## src/rtl/photon_pulse_pkg.sv

```systemverilog
// Shared types and constants for the photon stimulus pulse generator:
// FSM state encoding, LFSR tap mask/seed and a small sizing helper.
package photon_pulse_pkg;

    typedef enum logic [1:0] {
        ST_STARTUP = 2'd0,
        ST_HIGH    = 2'd1,
        ST_LOW     = 2'd2,
        ST_GAP     = 2'd3
    } state_t;

    // Fibonacci taps for x^16 + x^14 + x^13 + x^11 + 1 (state bits 15, 13, 12, 10)
    localparam logic [15:0] LFSR_TAP_MASK = 16'hB400;
    localparam logic [15:0] LFSR_SEED     = 16'hACE1;

    function automatic int max3(input int a, input int b, input int c);
        int m;
        m = a;
        if (b > m) m = b;
        if (c > m) m = c;
        return m;
    endfunction

endpackage

```

## src/rtl/photon_pulse_lfsr16.sv

```systemverilog
// 16-bit Fibonacci LFSR stepping every cycle; seeded on asynchronous active-low reset.
// Only instantiated when the low-phase jitter option is built in.
module lfsr16
    import photon_pulse_pkg::*;
(
    input  logic        clk,
    input  logic        rst,
    output logic [15:0] out
);

    logic [15:0] lfsr_q;
    logic [15:0] lfsr_d;

    always_comb begin
        lfsr_d = {lfsr_q[14:0], ^(lfsr_q & LFSR_TAP_MASK)};
    end

    always_ff @(posedge clk or negedge rst) begin
        if (!rst) begin
            lfsr_q <= LFSR_SEED;
        end else begin
            lfsr_q <= lfsr_d;
        end
    end

    assign out = lfsr_q;

endmodule

```

## src/rtl/photon_pulse_top.sv

```systemverilog
// Periodic burst pulse generator driving the analog front-end stimulus input.
// Build option SIGNAL_JITTER_EN adds an LFSR-driven random extension to each low phase.
module photon_pulse_top
    import photon_pulse_pkg::*;
#(
    parameter int START_DELAY   = 16,
    parameter int PERIOD_CYCLES = 50,
    parameter int PULSE_CYCLES  = 5,
    parameter int BURST_LEN     = 4,
    parameter int GAP_CYCLES    = 200,
    parameter int JITTER_BITS   = 3
) (
    input  logic clk,
    input  logic rst,
    output logic signal
);

    localparam int CNT_W = $clog2(max3(START_DELAY, PERIOD_CYCLES, GAP_CYCLES) + 1) + 1;
    localparam int IDX_W = $clog2(BURST_LEN + 1);

    // Every phase of N cycles loads N-1; startup loads the full delay because it
    // starts counting on the first edge that sees the synchronized reset high.
    localparam logic [CNT_W-1:0] LOAD_START = CNT_W'(START_DELAY);
    localparam logic [CNT_W-1:0] LOAD_HIGH  = CNT_W'(PULSE_CYCLES - 1);
    localparam logic [CNT_W-1:0] LOAD_LOW   = CNT_W'(PERIOD_CYCLES - PULSE_CYCLES - 1);
    localparam logic [CNT_W-1:0] LOAD_GAP   = CNT_W'(GAP_CYCLES - 1);

    if (PULSE_CYCLES < 1) begin : g_chk_pulse
        $error("photon_pulse_top: PULSE_CYCLES must be >= 1");
    end
    if (PERIOD_CYCLES <= PULSE_CYCLES) begin : g_chk_period
        $error("photon_pulse_top: PERIOD_CYCLES must exceed PULSE_CYCLES");
    end
    if (BURST_LEN < 1) begin : g_chk_burst
        $error("photon_pulse_top: BURST_LEN must be >= 1");
    end
    if (JITTER_BITS < 1 || JITTER_BITS > 16) begin : g_chk_jitter
        $error("photon_pulse_top: JITTER_BITS must be in 1..16");
    end

    logic [1:0]       rst_sync_q;
    logic             run;
    state_t           state_q, state_d;
    logic [CNT_W-1:0] cnt_q, cnt_d;
    logic [IDX_W-1:0] idx_q, idx_d;
    logic             signal_q, signal_d;
    logic [CNT_W-1:0] low_load;

    always_ff @(posedge clk or negedge rst) begin
        if (!rst) begin
            rst_sync_q <= '0;
        end else begin
            rst_sync_q <= {rst_sync_q[0], 1'b1};
        end
    end

    assign run = rst_sync_q[1];

`ifdef SIGNAL_JITTER_EN
    localparam logic [15:0] JITTER_MASK = 16'((1 << JITTER_BITS) - 1);

    logic [15:0] lfsr_w;

    lfsr16 u_lfsr (
        .clk (clk),
        .rst (rst),
        .out (lfsr_w)
    );

    assign low_load = LOAD_LOW + CNT_W'(lfsr_w & JITTER_MASK);
`else
    assign low_load = LOAD_LOW;
`endif

    always_comb begin
        state_d = state_q;
        cnt_d   = cnt_q;
        idx_d   = idx_q;
        if (!run) begin
            state_d = ST_STARTUP;
            cnt_d   = LOAD_START;
            idx_d   = '0;
        end else begin
            case (state_q)
                ST_STARTUP: begin
                    if (cnt_q == '0) begin
                        state_d = ST_HIGH;
                        cnt_d   = LOAD_HIGH;
                    end else begin
                        cnt_d = cnt_q - 1'b1;
                    end
                end
                ST_HIGH: begin
                    if (cnt_q == '0) begin
                        state_d = ST_LOW;
                        cnt_d   = low_load;
                    end else begin
                        cnt_d = cnt_q - 1'b1;
                    end
                end
                ST_LOW: begin
                    if (cnt_q == '0) begin
                        if (int'(idx_q) < BURST_LEN - 1) begin
                            state_d = ST_HIGH;
                            cnt_d   = LOAD_HIGH;
                            idx_d   = idx_q + 1'b1;
                        end else if (GAP_CYCLES == 0) begin
                            state_d = ST_HIGH;
                            cnt_d   = LOAD_HIGH;
                            idx_d   = '0;
                        end else begin
                            state_d = ST_GAP;
                            cnt_d   = LOAD_GAP;
                            idx_d   = '0;
                        end
                    end else begin
                        cnt_d = cnt_q - 1'b1;
                    end
                end
                ST_GAP: begin
                    if (cnt_q == '0) begin
                        state_d = ST_HIGH;
                        cnt_d   = LOAD_HIGH;
                    end else begin
                        cnt_d = cnt_q - 1'b1;
                    end
                end
                default: begin
                    state_d = ST_STARTUP;
                    cnt_d   = LOAD_START;
                    idx_d   = '0;
                end
            endcase
        end
        signal_d = (state_d == ST_HIGH);
    end

    always_ff @(posedge clk or negedge rst) begin
        if (!rst) begin
            state_q  <= ST_STARTUP;
            cnt_q    <= '0;
            idx_q    <= '0;
            signal_q <= 1'b0;
        end else begin
            state_q  <= state_d;
            cnt_q    <= cnt_d;
            idx_q    <= idx_d;
            signal_q <= signal_d;
        end
    end

    assign signal = signal_q;

endmodule

```

## config.mk

```make
export PLATFORM = ihp-sg13g2
export DESIGN_NAME = photon_pulse_top
export DESIGN_NICKNAME = d
export VERILOG_FILES = /design/src/rtl/photon_pulse_pkg.sv /design/src/rtl/photon_pulse_lfsr16.sv /design/src/rtl/photon_pulse_top.sv
export SDC_FILE = /design/constraint.sdc
export NUM_CORES = 1
export LEC_CHECK = 0
export ABC_AREA = 1
export BUFFER_PORTS_ARGS = -buffer_cell sg13g2_buf_2
export CELL_PAD_IN_SITES_DETAIL_PLACEMENT = 1
export CELL_PAD_IN_SITES_GLOBAL_PLACEMENT = 1
export CORE_AREA = 18 18 81 84
export DETAILED_ROUTE_END_ITERATION = 10
export DIE_AREA = 0 0 99 102
export GPL_TIMING_DRIVEN = 0
export PLACE_DENSITY = 0.71
export SYNTH_ARGS = -nofsm -noshare
export SYNTH_HDL_FRONTEND = slang
export SYNTH_HIERARCHICAL = 1
export SYNTH_SLANG_ARGS = --single-unit
```

## constraint.sdc

```tcl
create_clock -name clk -period 1.3 [get_ports clk]
set_input_delay 0.065 -clock clk [delete_from_list [all_inputs] [get_ports clk]]
set_output_delay 0.065 -clock clk [all_outputs]
set_load 0.01 [all_outputs]
```

# Word-level counts from Yosys, hierarchy flattened
# Cells that the tools add are included.
classes:
  addsub: 2
  order_cmp: 1
  eq_ne: 6
  mux: 16
  n_reduce_logical: 4
ops:
  columns: ["operator", "n"]
  rows:
  - ["9-bit two-way mux", 4]
  - ["9-bit case mux with 3 select lines", 1]
  - ["3-bit two-way mux", 4]
  - ["2-bit two-way mux", 5]
  - ["9-bit zero test", 1]
  - ["9-bit by 1-bit subtractor with 9-bit output (second input constant)", 1]
  - ["8-bit two-way mux", 1]
  - ["2-bit case mux with 3 select lines", 1]
  - ["2-bit by 1-bit == test with 1-bit output (second input constant)", 2]
  - ["2-bit == test (second input constant)", 2]
  - ["2-bit by 1-bit inequality test with 1-bit output (second input constant)", 2]
  - ["3-bit by 1-bit adder with 3-bit output (second input constant)", 1]
  - ["3-bit by 2-bit less-than comparator with 1-bit output (second input constant)", 1]
  - ["2-bit zero test", 1]
  - ["2-bit AND reduction", 1]
  - ["2-bit OR reduction", 1]
totals:
  in_bits: 2
  wordCells: 34
  ff_bits: 17

# Logic depth before layout (Yosys ltp)
# Gate-level depths: netlist of run 1.
depth:
  word_depth: 6
  depth_mapped: 9
  ltp_nobuf: 9

# Worst setup path before layout of run 1
# OpenSTA, ideal clock, no wires.
synth_timing:
  path_type: "flip-flop to flip-flop"
  start: "register cnt_q[0]"
  end: "register state_q[1]"
  setup_time_ns: 0.117
  t_arrival_ns: 0.978
  path_slack_ns: 0.205
  period_less_slack_ns: 1.095
  required_ns: 1.183
  path_stages_with_launch: 8
  path_buffers: 0
  path_cell_list: "dfrbpq_1 -> nor2_2 -> nand4_1 -> nor3_2 -> nand3_1 -> nand2_1 -> nand3_1 -> and2_1"
synth_between:
  elab_chain_cells: 4
  elab_cells_between_ends: 6
  cone_classes: "mux (5); reduce/logical (1)"
synth_rtl:
  columns: ["item", "line", "text"]
  rows:
  - ["start: declaration", "photon_pulse_top.sv:44", "logic [CNT_W-1:0] cnt_q, cnt_d;"]
  - ["start signal: assignment", "photon_pulse_top.sv:146", "cnt_q <= cnt_d;"]
  - ["9-bit zero test *", null, null]
  - ["2-bit two-way mux (on tied branches)", null, null]
  - ["2-bit case mux with 3 select lines *", "photon_pulse_top.sv:84", "case (state_q)"]
  - ["2-bit two-way mux *", "photon_pulse_top.sv:79", "if (!run) begin"]
  - ["net state_d[1]", "photon_pulse_top.sv:43", "state_t state_q, state_d;"]
  - ["end signal: assignment", "photon_pulse_top.sv:145", "state_q <= state_d;"]
  - ["end: declaration", "photon_pulse_top.sv:43", null]
# The timed path passes the listed nets; every way through them passes the cells marked *.
# A chain may end at the register's enable or synchronous reset.

# Worst setup path in the final report of run 1
layout_timing:
  start: "register cnt_q[1]"
  end: "register cnt_q[5]"
layout_between:
  elab_chain_cells: 4
  elab_cells_between_ends: 7
  cone_classes: "add/sub (1); mux (5); reduce/logical (1)"
layout_rtl:
  columns: ["item", "line"]
  rows:
  - ["9-bit by 1-bit subtractor with 9-bit output or 9-bit zero test (tied branches)", null]
  - ["9-bit two-way mux (on tied branches)", null]
  - ["9-bit case mux with 3 select lines *", "photon_pulse_top.sv:84"]
  - ["9-bit two-way mux *", "photon_pulse_top.sv:79"]
  - ["net cnt_d[5]", "photon_pulse_top.sv:44"]
# Marked as above.

==> load_flow_metrics.sql, run 1 <==
INSERT INTO impl_metrics (metric_group, metric, value, unit) VALUES
('status', 'run_status', 'complete, no violations', ''),
('die', 'ios', '3', ''),
('pwr', 'max-vdd-ir-drop', '2.73', 'mV'),
('drt', 'wl', '1.91', 'mm'),
('finish', 'stdcell_count', '96', ''),
('timing', 'final.hold.worst_slack', '0.197', 'ns'),
('placed_design', 'cell_count_post_placement', '81', ''),
('setup_path', 'critical_path_class', 'reg -> reg', ''),
('finish', 'num_antenna_cells', '0', ''),
('global_routing', 'gr-total-overflow', '0', ''),
('timing', 'final_critical_path_setup_slack', '0.0803', 'ns'),
('yosys', 'ys.warnings.count', '3', ''),
('yosys', 'synthDominantAreaCellType', 'dfrbpq_1', ''),
('finish', 'design_area', '1480', 'um2'),
('drt', 'number_of_detailed_route_iterations_in_the_first_pass', '4', ''),
('finish', 'mostFrequentLayoutCell', 'dfrbpq_1', ''),
('setup_path', 'kind_of_start_point_of_the_critical_path', 'register', ''),
('placed_design', 'hpwlAfterDp', '1.42', 'mm'),
('yosys', 'synth-seq-area-share', '0.597', ''),
('pwr', 'cellLeakagePower', '0.153', 'uW'),
('timing', 'rsz_0062_raised_after_global_routing', 'yes', ''),
('flow_run', 'max_cap_violations', '0', ''),
('pwr', 'comb_power_share', '0.196', ''),
('drt', 'post_drt_wl_per_cell', '19.9', 'um'),
('timing', 'maximum_frequency_from_static_timing_analysis', '0.820', 'GHz'),
('setup_path', 'required', '1.36', 'ns'),
('yosys', 'syn_area', '1310', 'um2'),
('drt', 'post_drt_via_cell_ratio', '5.71', ''),
('yosys', 'syn_area_per_cell', '17.3', 'um2'),
('die', 'chipHeight', '102', 'um'),
('clock_network', 'clock_path_buffers', '2', ''),
('global_routing', 'grt_pass1_vias', '572', ''),
('pwr', 'sw_frac_of_total', '0.218', ''),
('yosys', 'synth_fp_nets', '78', ''),
('die', 'fp.dieArea', '10100', 'um2'),
('clock_network', 'cts_made_buffers', '5', ''),
('global_routing', 'global_route.usage.total', '0.0317', ''),
('pwr', 'p_sw', '272', 'uW'),
('timing', 'post-route-min-period', '1.22', 'ns'),
('timing', 'count_of_endpoints_failing_hold_in_the_final_timing_report', '0', ''),
('clock_network', 'ctsHoldBuffers', '0', ''),
('pwr', 'power.total', '1250', 'uW'),
('setup_path', 'arrival_time_at_the_worst_endpoint', '1.28', 'ns'),
('yosys', 'postSynth.topFlopCell', 'dfrbpq_1', ''),
('yosys', 'synth-seq-cells', '16', ''),
('finish', 'area.growth.synth_to_final', '12.3', '%'),
('drt', 'drtIter0Drc', '22', ''),
('placed_design', 'place_area', '1350', 'um2'),
('finish', 'final_cell_mix', '14 x dfrbpq_1, 13 x buf_1, 10 x inv_1, 10 x o21ai_1, 9 x nand2_1', ''),
('clock_network', 'cts_max_level', '2', ''),
('pwr', 'seqPwrFrac', '0.663', ''),
('global_routing', 'pin_count_of_the_biggest_net_entering_global_routing', '9', ''),
('finish', 'sequential_cell_area', '787', 'um2'),
('timing', 'final_slew_violations', '0', ''),
('setup_path', 'cp_num_buf_inv', '1', ''),
('placed_design', 'placement.io_buffers', '2', ''),
('clock_network', 'cts_tree', 'done', ''),
('timing', 'slew_headroom', '0.912', ''),
('setup_path', 'critical_path.max_fanout', '4', ''),
('yosys', 'synth_cells', '76', ''),
('placed_design', 'gp_congestion', '0.451', ''),
('clock_network', 'clock_latency', '0.18', 'ns'),
('pwr', 'power.share.clock', '0.141', ''),
('setup_path', 'path_delay_family', 'simple AND/OR/NAND/NOR gates', ''),
('die', 'tap_cells', '0', ''),
('global_routing', 'grt_antenna_before_repair', '0', ''),
('timing', 'worst_clock_skew', '0.00448', 'ns'),
('finish', 'multi_input_area', '468', 'um2'),
('timing', 'finalSetupViolations', '0', ''),
('timing', 'post-route-period-util', '0.938', ''),
('global_routing', 'grt_first_pass_wirelength', '3.22', 'mm');
[routing by layer]
metal / track usage / vias to the layer above / routed length, um
Metal1: - / 299 / -
Metal2: 0.0837 / 245 / 1140
Metal3: 0.0468 / 4 / 755
Metal4: 0 / 0 / 21
Metal5: 0 / - / 0
[registers in the layout, summed over array words and instances, names as in the netlist]
name        count
idx_q           2
rst_sync_q      2
cnt_q           9
signal          1
state_q         2
[path summary, 6_finish.rpt]
path                                 end  cells after the start  slack (ns)           from
min in group asynchronous       cnt_q[1]                      2        0.30            rst
min reg2reg                rst_sync_q[1]                      0        0.20  rst_sync_q[0]
max reg2reg                     cnt_q[5]                      7        0.08       cnt_q[1]
max in group asynchronous       cnt_q[7]                      2        0.98            rst
min                        rst_sync_q[1]                      0        0.20  rst_sync_q[0]
max                             cnt_q[5]                      7        0.08       cnt_q[1]
[area by class of cell]
class	count	share of cell area
sequential	16	0.534
clock buffer	5	0.0308
multi-input combinational	49	0.317
tie	1	0.00492
timing repair buffer	15	0.0763
inverter	10	0.0369
[power groups by stage]
stage          registers, uW  logic, uW  clock network [uW]
2_1_floorplan            833        154                   0
3_3_place_gp             838        193                   0
3_5_place_dp             838        206                   0
4_1_cts                  828        215                 181
5_1_grt                  836        280                 204
6_report                 829        244                 176
[repair_timing]
item	CTS	global route
setup endpoints to repair	10	11
setup buffers	2	8
resized for setup	0	2
pin swaps	3	8
[cell usage after synthesis (2+ instances only)]
| library cell | n |
|---|---|
| nor2_2 | 2 |
| nor2_1 | 7 |
| nand4_1 | 2 |
| nand2_1 | 9 |
| nand3_1 | 4 |
| o21ai_1 | 10 |
| inv_1 | 10 |
| xnor2_1 | 3 |
| a21oi_1 | 4 |
| dfrbpq_1 | 16 |
| nor3_2 | 2 |
[cell families after synthesis]
| family | count (synthesis) | share of synthesized area |
|---|---|---|
| AO/OA/AOI/OAI | 14 | 0.0967 |
| XOR/XNOR | 4 | 0.0442 |
| buffers and inverters | 10 | 0.0414 |
| flip-flops | 16 | 0.597 |
| other | 1 | 0.00552 |
| AND/OR/NAND/NOR | 31 | 0.215 |
[through the flow]
step / util / setup TNS [ns]
after floorplan: - / 0
after CTS: 0.352 / 0
after detailed placement: 0.338 / -0.105
after global routing: 0.368 / -0.183
final: 0.368 / 0
after global placement: 0.332 / 0
Note: power is estimated with default switching activity, not from simulation.
==> run 2: changes to the inputs <==
--- a/config.mk
+++ b/config.mk
@@ -14,6 +14,7 @@
 export DIE_AREA = 0 0 99 102
 export GPL_TIMING_DRIVEN = 0
 export PLACE_DENSITY = 0.71
+export SETUP_SLACK_MARGIN = 0.4
 export SYNTH_ARGS = -nofsm -noshare
 export SYNTH_HDL_FRONTEND = slang
 export SYNTH_HIERARCHICAL = 1
==> load_flow_metrics.sql, run 2 (synthesized netlist as in run 1, its figures left out) <==
INSERT INTO impl_metrics (metric_group, metric, value, unit) VALUES
('finish', 'mostFrequentLayoutCell', 'buf_1', ''),
('setup_path', 'required', '1.35', 'ns'),
('pwr', 'cellLeakagePower', '0.148', 'uW'),
('clock_network', 'cts_root_buf', 'buf_2', ''),
('finish', 'design_area', '1580', 'um2'),
('setup_path', 'crit_path_cell_trace', 'nor2_2, nand4_1, nor3_2, nand3_1, buf_1, nand2_1, o21ai_1', ''),
('timing', 'final_critical_path_setup_slack', '0.108', 'ns'),
('pwr', 'max-vdd-ir-drop', '3.15', 'mV'),
('die', 'chipHeight', '102', 'um'),
('timing', 'pins_over_their_fanout_limit', '0', ''),
('drt', 'drtIter0Drc', '33', ''),
('finish', 'final_cell_mix', '19 x buf_1, 14 x dfrbpq_1, 10 x o21ai_1', ''),
('clock_network', 'cts_max_level', '2', ''),
('placed_design', 'pre_cts_slack', '0.0149', 'ns'),
('clock_network', 'cts_made_buffers', '5', ''),
('finish', 'num_antenna_cells', '0', ''),
('clock_network', 'cts.sinks', '16', ''),
('finish', 'layout-drive-gt1-share', '0.238', ''),
('timing', 'tightestPinTransition', '0.224', 'ns'),
('finish', 'max_flop_register', 'cnt_q', ''),
('clock_network', 'clock_latency', '0.18', 'ns'),
('die', 'tap_cells', '0', ''),
('drt', 'wl_metal4', '54', 'um'),
('global_routing', 'top_usage_layer', 'Metal2', ''),
('die', 'fp.dieArea', '10100', 'um2'),
('finish', 'fillers', '287', ''),
('setup_path', 'kind_of_start_point_of_the_critical_path', 'register', ''),
('drt', 'ant_nets', '0', ''),
('timing', 'maximum_frequency_from_static_timing_analysis', '0.839', 'GHz'),
('hold_path', 'hold_path.class', 'in -> async', ''),
('timing', 'finalSetupViolations', '0', ''),
('global_routing', 'grt_use_metal3', '0.0453', ''),
('finish', 'utilization', '0.394', ''),
('clock_network', 'clock_path_buffers', '2', ''),
('drt', 'route.metal3.wl', '775', 'um'),
('drt', 'number_of_remaining_drc_errors', '0', ''),
('finish', 'layout.nets', '106', ''),
('drt', 'number_of_vias_after_detailed_routing', '564', ''),
('global_routing', 'grt_pass1_vias', '608', ''),
('die', 'start_util', '0.328', ''),
('clock_network', 'clk_transition_reported_paths', '0.05', 'ns'),
('timing', 'worst_clock_skew', '0.00801', 'ns'),
('placed_design', 'hpwlAfterDp', '1.43', 'mm'),
('drt', 'routedLengthmetal2', '1.37', 'mm'),
('flow_run', 'max_cap_violations', '0', ''),
('pwr', 'power.density', '836', 'nW/um2'),
('timing', 'rsz_0062_raised_after_global_routing', 'yes', ''),
('global_routing', 'gr-total-overflow', '0', ''),
('setup_path', 'critical_path_class', 'reg -> reg', ''),
('timing', 'final.hold.worst_slack', '0.0524', 'ns'),
('drt', 'post_drt_via_cell_ratio', '5.37', ''),
('status', 'run_status', 'complete, no violations', ''),
('die', 'die-width', '99', 'um'),
('drt', 'number_of_detailed_route_iterations_in_the_first_pass', '4', ''),
('timing', 'post-route-period-util', '0.917', ''),
('global_routing', 'grt_antenna_before_repair', '0', ''),
('setup_path', 'endpoint_kind', 'register', ''),
('die', 'core', '4010', 'um2'),
('placed_design', 'placement.io_buffers', '2', ''),
('setup_path', 'critical_path.max_fanout', '4', ''),
('die', 'num_rows', '17', ''),
('timing', 'final_slew_violations', '0', ''),
('drt', 'wl', '2.19', 'mm'),
('global_routing', 'use_metal2', '0.0964', ''),
('clock_network', 'ctsHoldBuffers', '0', ''),
('setup_path', 'critical-path-max-stage-delay', '0.19', 'ns'),
('global_routing', 'global_route.usage.total', '0.0348', ''),
('finish', 'area.growth.synth_to_final', '20.2', '%'),
('timing', 'post-route-min-period', '1.19', 'ns'),
('setup_path', 'crit_path_top_delay_cell', 'dfrbpq_2', ''),
('global_routing', 'grt_use_metal4', '0.00329', ''),
('drt', 'post_drt_wl_per_cell', '20.9', 'um'),
('clock_network', 'cts_tree', 'done', ''),
('placed_design', 'gp_congestion', '0.451', ''),
('die', 'ios', '3', ''),
('global_routing', 'pin_count_of_the_biggest_net_entering_global_routing', '9', ''),
('finish', 'largest_register_ff_count', '9', ''),
('placed_design', 'place_area', '1360', 'um2'),
('global_routing', 'grt_first_pass_wirelength', '3.64', 'mm'),
('setup_path', 'arrival_time_at_the_worst_endpoint', '1.25', 'ns'),
('timing', 'slew_headroom', '0.911', ''),
('timing', 'count_of_endpoints_failing_hold_in_the_final_timing_report', '0', '');
==> run 2: timing repair <==
action,in CTS,in global routing
hold endpoints to repair,0,0
endpoints found under the setup margin,13,13
resized for setup,7,4
pin swaps,3,6
gates cloned,0,0
setup buffers,12,4
==> run 2: layout make-up <==
cell class | instances | area (um2) | share of cell area
Inverter | 10 | 56.2 | 0.0356
Clock buffer | 8 | 67.1 | 0.0425
Timing Repair Buffer | 21 | 167 | 0.106
Sequential cell | 16 | 787 | 0.499
Multi-Input combinational cell | 49 | 494 | 0.313
Tie cell | 1 | 7.26 | 0.00460
==> run 2: worst max-delay path: cells and delay by family, from the launching register on <==
kind | cells | cell delay (ns)
flip-flops | 1 | 0.19
buffers and inverters | 1 | 0.12
AO/OA/AOI/OAI | 1 | 0.08
AND/OR/NAND/NOR | 5 | 0.69
==> run 2: metrics by stage <==
stage               power [uW]  setup TNS (ns)  std cells
global placement          1030               0         78
finish                    1320               0        105
detailed placement        1040               0         81
CTS                       1300               0        101
floorplan                  988               0         76
global route              1400         -0.0650        105
==> run 2: path summary, 6_finish.rpt <==
check / start / endpoint / slack, ns / cells past startpoint
max: cnt_q[1] / cnt_q[6] / 0.11 / 7
max reg2reg: cnt_q[1] / cnt_q[6] / 0.11 / 7
min in group clk: rst_sync_q[0] / rst_sync_q[1] / 0.20 / 0
max in group asynchronous: rst / cnt_q[7] / 0.69 / 3
min reg2reg: rst_sync_q[0] / rst_sync_q[1] / 0.20 / 0
min: rst / signal / 0.05 / 1
==> run 2: per-layer routing <==
metal | part of all wire | vias up
Metal1 | - | 315
Metal2 | 0.62 | 241
Metal3 | 0.35 | 8
Metal4 | 0.025 | 0
Metal5 | 0 | -
==> run 2: power breakdown <==
part	switching (uW)	internal, uW
Combinational	158	125
Sequential	33.4	794
Clock	108	102
Total	299	1020
==> run 3: changes to the inputs <==
--- a/config.mk
+++ b/config.mk
@@ -12,9 +12,8 @@
 export CORE_AREA = 18 18 81 84
 export DETAILED_ROUTE_END_ITERATION = 10
 export DIE_AREA = 0 0 99 102
-export GPL_TIMING_DRIVEN = 0
 export PLACE_DENSITY = 0.71
-export SETUP_SLACK_MARGIN = 0.4
+export SETUP_SLACK_MARGIN = 0.3
 export SYNTH_ARGS = -nofsm -noshare
 export SYNTH_HDL_FRONTEND = slang
 export SYNTH_HIERARCHICAL = 1
==> load_flow_metrics.sql, run 3 (synthesized netlist as in run 1, its figures left out) <==
INSERT INTO impl_metrics (metric_group, metric, value, unit) VALUES
('drt', 'drtIter0Drc', '25', ''),
('drt', 'number_of_vias_after_detailed_routing', '616', ''),
('clock_network', 'cts_root_buf', 'buf_2', ''),
('die', 'die-width', '99', 'um'),
('timing', 'slew_headroom', '0.905', ''),
('global_routing', 'gr-total-overflow', '0', ''),
('clock_network', 'cts.sinks', '16', ''),
('pwr', 'power.density', '830', 'nW/um2'),
('drt', 'number_of_remaining_drc_errors', '0', ''),
('die', 'num_rows', '17', ''),
('finish', 'area.growth.synth_to_final', '22.7', '%'),
('setup_path', 'path_delay_family', 'simple AND/OR/NAND/NOR gates', ''),
('drt', 'wl', '2.30', 'mm'),
('global_routing', 'grt_first_pass_wirelength', '3.75', 'mm'),
('drt', 'route.metal3.wl', '885', 'um'),
('clock_network', 'cts_made_buffers', '5', ''),
('clock_network', 'cts_tree', 'done', ''),
('die', 'start_util', '0.328', ''),
('finish', 'largest_register_ff_count', '9', ''),
('setup_path', 'timing.reg2reg.worst_path_depth', '8', ''),
('finish', 'max_flop_register', 'cnt_q', ''),
('placed_design', 'placement.io_buffers', '2', ''),
('setup_path', 'critical_path_class', 'reg -> reg', ''),
('die', 'fp.dieArea', '10100', 'um2'),
('drt', 'wl_metal4', '104', 'um'),
('setup_path', 'timing.reg2reg.setup_slack', '0.08', 'ns'),
('setup_path', 'crit_path_top_cell_by_count', 'buf_2', ''),
('hold_path', 'whs_path_depth', '0', ''),
('hold_path', 'whs_endpoint', 'rst_sync_q[1]', ''),
('die', 'ios', '3', ''),
('clock_network', 'clk_transition_reported_paths', '0.05', 'ns'),
('timing', 'finalSetupViolations', '0', ''),
('finish', 'layout.nets', '111', ''),
('timing', 'count_of_endpoints_failing_hold_in_the_final_timing_report', '0', ''),
('setup_path', 'critical_path.max_fanout', '3', ''),
('hold_path', 'hold_path.class', 'reg -> reg', ''),
('die', 'chipHeight', '102', 'um'),
('setup_path', 'required', '1.37', 'ns'),
('status', 'run_status', 'complete, no violations', ''),
('drt', 'top_layer_used', 'Metal4', ''),
('drt', 'post_drt_via_cell_ratio', '5.60', ''),
('clock_network', 'clock_path_buffers', '2', ''),
('global_routing', 'grt_pass1_vias', '642', ''),
('timing', 'pins_over_their_fanout_limit', '0', ''),
('setup_path', 'cp_num_buf_inv', '3', ''),
('timing', 'final.hold.worst_slack', '0.193', 'ns'),
('placed_design', 'gp_congestion', '0.452', ''),
('timing', 'tightestPinTransition', '0.238', 'ns'),
('die', 'tap_cells', '0', ''),
('setup_path', 'critical_path.reg2reg.startpoint', 'cnt_q[2]', ''),
('global_routing', 'global_route.usage.total', '0.0361', ''),
('timing', 'setup-tns-final', '0', 'ns'),
('finish', 'fillers', '295', ''),
('setup_path', 'crit_path_cell_trace', 'inv_2, nand4_1, nor3_2, buf_2, nand3_1, buf_2, o21ai_1, a21oi_1', ''),
('setup_path', 'kind_of_start_point_of_the_critical_path', 'register', ''),
('finish', 'layout-drive-gt1-share', '0.227', ''),
('drt', 'ant_nets', '0', ''),
('finish', 'num_antenna_cells', '0', ''),
('pwr', 'max-vdd-ir-drop', '4.46', 'mV'),
('hold_path', 'min_from', 'rst_sync_q[0]', ''),
('flow_run', 'max_cap_violations', '0', ''),
('pwr', 'cellLeakagePower', '0.144', 'uW'),
('global_routing', 'grt_antenna_before_repair', '0', ''),
('finish', 'utilization', '0.402', ''),
('die', 'core', '4010', 'um2'),
('timing', 'post-route-period-util', '0.937', ''),
('drt', 'number_of_detailed_route_iterations_in_the_first_pass', '4', ''),
('setup_path', 'r2r-end', 'cnt_q[5]', ''),
('drt', 'post_drt_wl_per_cell', '20.9', 'um'),
('finish', 'design_area', '1610', 'um2'),
('clock_network', 'clock_latency', '0.18', 'ns'),
('drt', 'routedLengthmetal2', '1.31', 'mm'),
('clock_network', 'cts_max_level', '2', ''),
('setup_path', 'crit_path_top_delay_cell', 'dfrbpq_1', ''),
('timing', 'post-route-min-period', '1.22', 'ns'),
('global_routing', 'pin_count_of_the_biggest_net_entering_global_routing', '9', ''),
('setup_path', 'critical-path-max-stage-delay', '0.19', 'ns'),
('timing', 'maximum_frequency_from_static_timing_analysis', '0.821', 'GHz'),
('setup_path', 'endpoint_kind', 'register', ''),
('timing', 'rsz_0062_raised_after_global_routing', 'yes', ''),
('setup_path', 'arrival_time_at_the_worst_endpoint', '1.28', 'ns'),
('placed_design', 'place_area', '1360', 'um2'),
('finish', 'final_cell_mix', '24 x buf_1, 13 x dfrbpq_1, 10 x o21ai_1', ''),
('placed_design', 'hpwlAfterDp', '1.43', 'mm'),
('finish', 'mostFrequentLayoutCell', 'buf_1', ''),
('timing', 'worst_clock_skew', '0.00534', 'ns'),
('timing', 'final_slew_violations', '0', '');
## run 3: changes by cell type in the layout (fill, tap and decap cells not counted), sizes merged
cell	delta
buf	+5
## run 3: power breakdown
part / internal, uW / switching (uW)
Clock: 102 / 107
Sequential: 797 / 32.4
Combinational: 133 / 167
Total: 1030 / 306
## run 3: timing repair
action / 4_1_cts / 5_1_grt
pin swaps: 6 / 7
hold buffers: 0 / 0
cloned: 0 / 0
setup buffers: 16 / 5
gates resized for setup: 6 / 4
setup endpoints to repair: 12 / 13
## run 3: worst max-delay path by stage
stage,slack (ns),endpoint,start,depth (start not counted)
after floorplan,0.22,state_q[1],cnt_q[0],7
after global placement,0.08,cnt_q[3],cnt_q[0],6
after detailed placement,0.05,cnt_q[1],cnt_q[0],7
after CTS,0.14,cnt_q[3],cnt_q[1],6
after global routing,0.005,signal,cnt_q[2],9
final,0.08,cnt_q[5],cnt_q[2],8
## run 3: per-stage QoR
step	worst slack, ns	instances	total power (uW)
2_1_floorplan	0.218	76	988
3_3_place_gp	0.0821	81	1040
3_5_place_dp	0.0477	81	1050
4_1_cts	0.141	105	1310
5_1_grt	0.00520	110	1420
6_report	0.0819	110	1340
## run 3: routing by layer
metal   GRT usage  up-vias
Metal5          0        -
Metal4    0.00517        0
Metal3     0.0531       16
Metal2     0.0903      273
Metal1          -      327
## run 3: cell type report
type	instances	area, um2	area share
Clock buffer	8	67.1	0.0417
Inverter	10	58.1	0.0360
Multi-Input combinational cell	49	486	0.302
Sequential cell	16	789	0.490
Tie cell	1	7.26	0.00450
Timing Repair Buffer	26	203	0.126
